--- config.mk ---
export PLATFORM = ihp-sg13g2
export DESIGN_NAME = lift_call_queue
export DESIGN_NICKNAME = d
export VERILOG_FILES = /design/src/rtl/lift_call_queue.sv
export SDC_FILE = /design/constraint.sdc
export NUM_CORES = 1
export LEC_CHECK = 0
export BUFFER_PORTS_ARGS = -buffer_cell sg13g2_buf_2
export CORE_ASPECT_RATIO = 0.75
export CORE_MARGIN = 20
export CORE_UTILIZATION = 50
export DETAILED_ROUTE_END_ITERATION = 7
export GPL_TIMING_DRIVEN = 0
export HOLD_SLACK_MARGIN = 0.05
export PLACE_DENSITY_LB_ADDON = 0.2
export RECOVER_POWER = 100
export SYNTH_ARGS = -nofsm -noshare
export SYNTH_HDL_FRONTEND = slang
export SYNTH_SLANG_ARGS = --single-unit
--- constraint.sdc ---
create_clock -name clk -period 5.8 [get_ports clk]
set_input_delay 0.58 -clock clk [delete_from_list [all_inputs] [get_ports clk]]
set_output_delay 0.58 -clock clk [all_outputs]
set_load 0.03 [all_outputs]
--- src/rtl/lift_call_queue.sv ---
// lift_call_queue: synchronises and latches eight floor-call buttons, then issues one SCAN-ordered
// target floor to the lift controller. Option macro: LIFT_CALL_DEBOUNCE_EN (per-button debounce).
module lift_call_queue #(
    parameter int NUM_FLOORS      = 8,
    parameter int FLOOR_W         = 3,
    parameter int DEBOUNCE_CYCLES = 4
) (
    input  logic                  clk,
    input  logic                  reset,
    input  logic [NUM_FLOORS-1:0] btn,
    input  logic [FLOOR_W-1:0]    current_floor,
    input  logic                  door_open,
    input  logic                  emergency_stop,
    output logic [FLOOR_W-1:0]    req_floor,
    output logic                  req_valid,
    output logic                  dir_up,
    output logic [NUM_FLOORS-1:0] pending
);

    typedef enum logic [1:0] {S_IDLE, S_UP, S_DOWN} state_t;

    if (DEBOUNCE_CYCLES < 1 || DEBOUNCE_CYCLES > 15) begin : g_bad_debounce
        $error("DEBOUNCE_CYCLES must be in 1..15");
    end

    logic [NUM_FLOORS-1:0] r_sync1, r_sync2, r_level_d, r_pending;
    logic [NUM_FLOORS-1:0] w_level, w_rise, w_clear;
    logic [FLOOR_W-1:0]    w_cur;

    state_t             r_state, w_state_next;
    logic [FLOOR_W-1:0] r_req_floor, w_tgt;
    logic               r_req_valid, w_valid, r_dir_up, w_dir;

    logic               w_up_found, w_dn_found;
    logic [FLOOR_W-1:0] w_up_tgt, w_dn_tgt, w_near_tgt;
    logic [FLOOR_W:0]   w_near_dist, w_dist;

    always_ff @(posedge clk or negedge reset) begin
        if (!reset) begin
            r_sync1 <= '0;
            r_sync2 <= '0;
        end else begin
            // NOTE: non-blocking so r_sync2 takes the old r_sync1; blocking would collapse both stages into one.
            r_sync1 <= btn;
            r_sync2 <= r_sync1;
        end
    end

`ifdef LIFT_CALL_DEBOUNCE_EN
    logic [3:0]            r_cnt [NUM_FLOORS];
    logic [NUM_FLOORS-1:0] r_deb;

    always_ff @(posedge clk or negedge reset) begin
        if (!reset) begin
            // NOTE: the counter array is reset like any other state so a reset leaves no half-counted press.
            for (int i = 0; i < NUM_FLOORS; i++) r_cnt[i] <= '0;
            r_deb <= '0;
        end else begin
            for (int i = 0; i < NUM_FLOORS; i++) begin
                if (r_sync2[i] == r_deb[i]) begin
                    r_cnt[i] <= '0;
                end else if (r_cnt[i] == 4'(DEBOUNCE_CYCLES - 1)) begin
                    r_deb[i] <= r_sync2[i];
                    r_cnt[i] <= '0;
                end else begin
                    r_cnt[i] <= r_cnt[i] + 4'd1;
                end
            end
        end
    end

    assign w_level = r_deb;
`else
    assign w_level = r_sync2;
`endif

    assign w_rise = w_level & ~r_level_d;
    assign w_cur  = (int'(current_floor) > NUM_FLOORS - 1) ? FLOOR_W'(NUM_FLOORS - 1) : current_floor;

    always_comb begin
        // NOTE: every comb output gets a default first; a missed branch would otherwise infer a latch.
        w_clear = '0;
        if (door_open && !emergency_stop) w_clear[w_cur] = 1'b1;
    end

    always_ff @(posedge clk or negedge reset) begin
        if (!reset) begin
            r_level_d <= '0;
            r_pending <= '0;
        end else begin
            r_level_d <= w_level;
            r_pending <= (r_pending | w_rise) & ~w_clear;
        end
    end

    // Candidate targets: next call in each sweep direction and the overall nearest (ties go up).
    always_comb begin
        w_up_found  = 1'b0;
        w_up_tgt    = '0;
        w_dn_found  = 1'b0;
        w_dn_tgt    = '0;
        w_near_tgt  = '0;
        w_near_dist = '1;
        w_dist      = '0;
        for (int i = NUM_FLOORS - 1; i >= 0; i--) begin
            if (r_pending[i] && FLOOR_W'(i) >= w_cur) begin
                w_up_found = 1'b1;
                w_up_tgt   = FLOOR_W'(i);
            end
        end
        for (int i = 0; i < NUM_FLOORS; i++) begin
            if (r_pending[i] && FLOOR_W'(i) <= w_cur) begin
                w_dn_found = 1'b1;
                w_dn_tgt   = FLOOR_W'(i);
            end
            if (r_pending[i]) begin
                w_dist = ((FLOOR_W+1)'(i) >= {1'b0, w_cur}) ? (FLOOR_W+1)'(i) - {1'b0, w_cur}
                                                            : {1'b0, w_cur} - (FLOOR_W+1)'(i);
                if (w_dist <= w_near_dist) begin
                    w_near_dist = w_dist;
                    w_near_tgt  = FLOOR_W'(i);
                end
            end
        end
    end

    // A turnaround selects the first call of the new direction in the same cycle, so no bubble.
    always_comb begin
        w_state_next = r_state;
        w_tgt        = r_req_floor;
        w_valid      = 1'b0;
        w_dir        = r_dir_up;
        case (r_state)
            S_IDLE: if (|r_pending) begin
                w_valid = 1'b1;
                w_tgt   = w_near_tgt;
                w_dir   = (w_near_tgt >= w_cur);
                w_state_next = w_dir ? S_UP : S_DOWN;
            end
            S_UP: begin
                if (w_up_found) begin
                    w_valid = 1'b1;
                    w_tgt   = w_up_tgt;
                    w_dir   = 1'b1;
                end else if (w_dn_found) begin
                    w_valid = 1'b1;
                    w_tgt   = w_dn_tgt;
                    w_dir   = 1'b0;
                    w_state_next = S_DOWN;
                end else begin
                    w_state_next = S_IDLE;
                end
            end
            S_DOWN: begin
                if (w_dn_found) begin
                    w_valid = 1'b1;
                    w_tgt   = w_dn_tgt;
                    w_dir   = 1'b0;
                end else if (w_up_found) begin
                    w_valid = 1'b1;
                    w_tgt   = w_up_tgt;
                    w_dir   = 1'b1;
                    w_state_next = S_UP;
                end else begin
                    w_state_next = S_IDLE;
                end
            end
            default: w_state_next = S_IDLE;
        endcase
    end

    always_ff @(posedge clk or negedge reset) begin
        if (!reset) begin
            r_state     <= S_IDLE;
            r_req_floor <= '0;
            r_req_valid <= 1'b0;
            r_dir_up    <= 1'b0;
        end else if (!emergency_stop) begin
            r_state     <= w_state_next;
            r_req_floor <= w_tgt;
            r_req_valid <= w_valid;
            r_dir_up    <= w_dir;
        end
    end

    assign req_floor = r_req_floor;
    assign req_valid = r_req_valid;
    assign dir_up    = r_dir_up;
    assign pending   = r_pending;

endmodule

==> qor.csv, run 1 <==
stage,metric,value,unit
status,status,"complete, no violations",
power_and_ir_drop,power_leakage,276,nW
place,postPlaceCellArea,5640,um2
yosys,yosys_warnings,1,
sta,max_freq,0.272,GHz
power_and_ir_drop,power_frac_comb,0.229,
clock_tree,cts-root-buf,buf_4,
yosys,synth-seq-cells,39,
sta,drv_slew,0,
sta,postLayoutSetupSlackWorst,2130,ps
routing,viasPerCell,6.92,
clock_tree,h-tree-depth,3,
setup_path,start_kind,primary input,
power_and_ir_drop,vdd_drop_max,1.14,mV
grt,metal2_usage,0.188,
setup_path,critPathCaptureType,register,
grt,grtUsageTotal,0.0842,
floorplan,row_count,22,
power_and_ir_drop,internal-power,474,uW
grt,grtUsagemetal4,0.00392,
finish,fin_area,5710,um2
floorplan,die_h,128,um
finish,mostFrequentLayoutCells,"65 x buf_1, 51 x nor2_1, 45 x a21oi_1, 45 x o21ai_1, 39 x dfrbpq_1",
power_and_ir_drop,switching_share,0.246,
yosys,synth_area,5210,um2
grt,grt_busiest_layer,Metal2,
clock_tree,cts.sinks,39,
yosys,ys.flop_type,dfrbpq_1,
place,hpwl,9610,um
floorplan,initial_utilization,0.532,
place,port_buffers,25,
routing,finalWirelength,12000,um
finish,final_common_cell,buf_1,
yosys,synth_cell_types,28,
power_and_ir_drop,seq_power_share,0.589,
finish,syn2layout_area_growth,9.65,%
place,dp.cells,450,
clock_tree,cts.clk_slew.worst_paths,40,ps
floorplan,die_area,20300,um2
yosys,syn_nets,411,
sta,drv_fanout,0,
sta,maxSlewHeadroom,0.795,
sta,post-route-period-util,0.634,
place,place.gp.congestion,0.498,
power_and_ir_drop,power.switching,155,uW
sta,fin_tns_setup,0,ps
clock_tree,cts_setup_buffers,0,
routing,vias,3181,
grt,grt_pass1_vias,3206,
sta,skew,10.3,ps
sta,min_period,3670,ps
finish,drive_above_1_share,0.0457,
setup_path,path_class,primary input to register,
yosys,syn_inst,396,
flow_run,drv_cap,0,
grt,grt_pass1_wl,19500,um
floorplan,ios,28,
routing,drt_pre_antenna_iters,4,
yosys,yosysSeqAreaShare,0.367,
power_and_ir_drop,power_density,110,nW/um2
grt,use_metal3,0.146,
clock_tree,cts_tree,done,
routing,drtIter0Drc,333,
sta,hold_viol_final,0,
sta,setup_viol,0,
yosys,avgSynthCellArea,13.1,um2
finish,antennaDiodeCount,0,
power_and_ir_drop,pwr-share-clk,0.182,
floorplan,die_x,158,um
finish,nNetsFinal,476,
place,place_ws,2120,ps
floorplan,taps,0,
setup_path,cp_max_fo,8,
clock_tree,cts_resized,0,
routing,postRouteAntennaNets,0,
setup_path,required,5880,ps
sta,rsz0062_at_grt,false,
grt,grt_overflow,0,
floorplan,core_area,9780,um2
clock_tree,clk_latency,230,ps
finish,instances_no_fill,460,
grt,grt_max_degree,9,
setup_path,arrival,3760,ps
worst_hold_path,hp-class,register to register,
clock_tree,clockBufferDepth,2,
clock_tree,cts_made_buffers,9,
sta,worst_slew_pin_slew,514,ps
routing,wl_per_cell,26.0,um
clock_tree,holdBufCountCts,0,
routing,drc,0,
grt,antenna_found_initial,0,
per-stage QoR:
stage	utilization	hold WS, ps	total power, mW
floorplan	-	184	0.473
global placement	0.555	184	0.510
detailed placement	0.577	184	0.519
CTS	0.591	195	0.635
global route	0.584	192	0.657
finish	0.584	194	0.629
per-layer routing:
metal	wire length [um]	vias up	share of wire
Metal1	-	1561	-
Metal2	5250	1432	0.44
Metal3	5700	173	0.48
Metal4	821	15	0.069
Metal5	202	-	0.017
cell usage after synthesis, drive strengths merged (14+ instances only):
cell,instances,area [um2]
nor2,51,377
a21oi,45,408
o21ai,45,408
dfrbpq,39,1910
buf,24,225
nand2,24,174
inv,22,120
a22oi,18,195
nand2b,18,163
a21o,16,203
a221oi,16,232
nor2b,14,127
worst paths after layout:
kind	start	end	slack [ps]	cells past startpoint
worst max-delay path	current_floor[2]	dir_up	2130	17
worst max register to register	pending[2]	dir_up	2540	16
worst min-delay path	r_sync1[4]	r_sync2[4]	190	0
max in group asynchronous	reset	r_level_d[2]	4310	5
worst min register to register	r_sync1[4]	r_sync2[4]	190	0
min in group asynchronous	reset	r_sync1[5]	690	2
worst max-delay path: stages:
cell and delay (ps):
buf_1 80, buf_1 160, nor2_1 140, buf_1 200, a221oi_1 480, nor4_1 140, or3_1 200, a221oi_1 140
dlygate4sd2_1 240, buf_1 190, nor2_1 100, a221oi_1 270, o21ai_1 90, a221oi_1 210, nand3b_1 190, o21ai_1 230
a221oi_1 130
logic make-up after synthesis:
logic type / Yosys count / synth area share
and+or+nand+nor: 170 / 0.285
AOI/OAI and AO/OA: 140 / 0.278
buffers and inverters: 46 / 0.0662
DFF: 39 / 0.367
muxes: 1 / 0.00349
flip-flops by register name (all words and copies together), names as in the netlist:
name,flops
pending,8
r_level_d,8
r_sync1,8
r_sync2,8
req_floor,3
r_state,2
dir_up,1
req_valid,1
power groups by stage:
stage,Sequential (mW),Clock (mW),Combinational (mW)
2_1_floorplan,0.380,0,0.0930
3_3_place_gp,0.374,0,0.137
3_5_place_dp,0.374,0,0.144
4_1_cts,0.371,0.119,0.145
5_1_grt,0.371,0.128,0.158
6_report,0.371,0.114,0.144
final cells by class:
cell class / count / area (um2)
Multi-Input combinational cell: 311 / 2930
Inverter: 22 / 120
Fill cell: 574 / 4070
Timing Repair Buffer: 54 / 412
Sequential cell: 39 / 1910
Clock inverter: 1 / 5.44
Buffer: 24 / 198
Clock buffer: 9 / 131
Power figures use the tool's default switching activity.
==> inputs of run 2 (changes only) <==
--- a/config.mk
+++ b/config.mk
@@ -5,6 +5,7 @@
 export SDC_FILE = /design/constraint.sdc
 export NUM_CORES = 1
 export LEC_CHECK = 0
+export ABC_AREA = 1
 export BUFFER_PORTS_ARGS = -buffer_cell sg13g2_buf_2
 export CORE_ASPECT_RATIO = 0.75
 export CORE_MARGIN = 20
==> constraint.sdc (replaced) <==
create_clock -name clk -period 3.15 [get_ports clk]
set_input_delay 0.315 -clock clk [delete_from_list [all_inputs] [get_ports clk]]
set_output_delay 0.315 -clock clk [all_outputs]
set_load 0.03 [all_outputs]
==> qor.csv, run 2 <==
stage,metric,value,unit
status,status,"complete, no violations",
clock_tree,clockBufferDepth,2,
setup_path,cp_common_cell,buf_1,
clock_tree,clk_latency,220,ps
finish,instances_no_fill,398,
sta,maxSlewHeadroom,0.913,
finish,syn2layout_area_growth,21.3,%
sta,max_freq,0.331,GHz
routing,vias,2379,
yosys,synthTopCellsByArea,"dfrbpq_1 45%, nand2_1 7.8%, nand2_2 6.4%",
routing,metal4_length,589,um
setup_path,cp_max_fo,8,
place,place_ws,-205,ps
yosys,synthTopCellsByCount,"46 x nand2_1, 42 x inv_1, 39 x dfrbpq_1",
clock_tree,h-tree-depth,3,
yosys,avgSynthCellArea,13.8,um2
yosys,ys.flop_type,dfrbpq_1,
yosys,yosys_warnings,1,
finish,antennaDiodeCount,0,
finish,drive_above_1_share,0.256,
power_and_ir_drop,power_density,268,nW/um2
floorplan,ios,28,
yosys,synth_top_area_frac,0.448,
grt,grt_overflow,0,
floorplan,row_count,20,
flow_run,drv_cap,0,
yosys,synth-seq-cells,39,
power_and_ir_drop,power_leakage,206,nW
setup_path,arrival,3120,ps
power_and_ir_drop,vdd_drop_max,4.34,mV
floorplan,die_h,120,um
finish,nNetsFinal,414,
yosys,yosysSeqAreaShare,0.448,
finish,mostFrequentLayoutCells,"50 x buf_1, 41 x nand2_1, 39 x inv_1, 38 x dfrbpq_1, 30 x nand2_2",
setup_path,start_kind,primary input,
worst_hold_path,hp-class,primary input to register,
sta,worst_slew_pin_slew,217,ps
routing,drtIter0Drc,221,
grt,grt_max_degree,9,
sta,drv_slew,0,
routing,finalWirelength,8890,um
routing,postRouteAntennaNets,0,
setup_path,crit_family,simple AND/OR/NAND/NOR gates,
clock_tree,cts_made_buffers,9,
clock_tree,cts-root-buf,buf_4,
routing,drt_pre_antenna_iters,4,
grt,grtUsageTotal,0.0666,
routing,top_layer,Metal5,
grt,grt_pass1_wl,13400,um
sta,fin_hold_ws,181,ps
finish,final_common_cell,buf_1,
place,hpwl,6530,um
floorplan,initial_utilization,0.532,
place,place.gp.congestion,0.484,
routing,metal3_length,4030,um
grt,grt_pass1_vias,2193,
sta,drv_fanout,0,
clock_tree,cts_tree,done,
yosys,synth_area_leader_cell,dfrbpq_1,
yosys,synth_area,4270,um2
setup_path,slowest_delay,180,ps
sta,hold_viol_final,0,
clock_tree,cts.clk_slew.worst_paths,40,ps
clock_tree,holdBufCountCts,0,
power_and_ir_drop,power.total,1.38,mW
setup_path,required,3250,ps
setup_path,critPathCaptureType,register,
yosys,syn_inst,309,
place,dp.cells,347,
setup_path,critPathSlowestCell,nand3_1,
floorplan,taps,0,
floorplan,die_x,147,um
finish,fillers,443,
sta,setup_viol,0,
clock_tree,cts.sinks,39,
sta,post-route-period-util,0.959,
floorplan,die_area,17600,um2
routing,wl_per_cell,22.3,um
grt,antenna_found_initial,0,
yosys,synth.most_common_cell,nand2_1,
routing,drc,0,
setup_path,cp_num_buf_inv,17,
place,port_buffers,26,
sta,postLayoutSetupSlackWorst,128,ps
sta,min_period,3020,ps
yosys,syn_nets,324,
yosys,synth_cell_types,24,
routing,viasPerCell,5.98,
floorplan,core_area,8020,um2
setup_path,path_class,primary input to register,
sta,skew,3.04,ps
routing,wl_metal2,4250,um
-- run 2: cell count changes after synthesis, moves of 10 or more --
cell,change
a21o_1,-14
a21oi_1,-21
a221oi_1,-13
buf_1,-18
inv_1,+20
nand2_1,+22
nand2_2,+25
nor2_1,-21
nor2b_1,-13
o21ai_1,-22
or2_1,-10
-- run 2: cells by family after synthesis --
family | share of synthesized area
flops | 0.448
compound gates | 0.171
simple gates | 0.299
buf+inv | 0.0816
-- run 2: worst paths after layout --
path                       depth (start not counted)  slack [ps]         end             start
max                                               39         130  r_state[1]  current_floor[2]
min reg2reg                                        0         190  r_sync2[7]        r_sync1[7]
min in group asynchronous                          2         450  r_state[1]             reset
max in group asynchronous                          5        2010  r_sync1[0]             reset
min                                                1         180  r_sync1[5]            btn[5]
max reg2reg                                       36         170  r_state[1]        pending[0]
-- run 2: metrics by stage --
step | area (um2) | TNS (ps) | utilization
finish | 5180 | 0 | 0.645
global route | 5180 | -193 | 0.645
CTS | 4730 | 0 | 0.589
detailed placement | 4590 | -588 | 0.572
global placement | 4500 | 0 | 0.562
floorplan | 4270 | 0 | -
-- run 2: power by group --
part | switching (mW) | internal [mW] | total [mW]
Combinational | 0.259 | 0.162 | 0.420
Clock | 0.105 | 0.106 | 0.211
Sequential | 0.0264 | 0.727 | 0.754
Total | 0.390 | 0.994 | 1.38
-- run 2: metal layers --
| layer | GRT usage | up-vias |
|---|---|---|
| Metal1 | - | 1220 |
| Metal2 | 0.156 | 1036 |
| Metal3 | 0.115 | 116 |
| Metal4 | 0.00135 | 7 |
| Metal5 | 0 | - |
-- run 2: what timing repair did --
action | 4_1_cts | 5_1_grt
gates resized for setup | 0 | 32
setup endpoints to repair | 0 | 6
setup buffers | 0 | 41
-- run 2: cell type report --
class                      count  area [um2]  share of cell area
buffer                         4        65.3              0.0126
clock buffer                   9         131              0.0252
timing repair buffer          79         706               0.136
sequential                    39        1910               0.369
clock inverter                 1        5.44             0.00105
inverter                      46         294              0.0568
multi-input combinational    220        2060               0.399
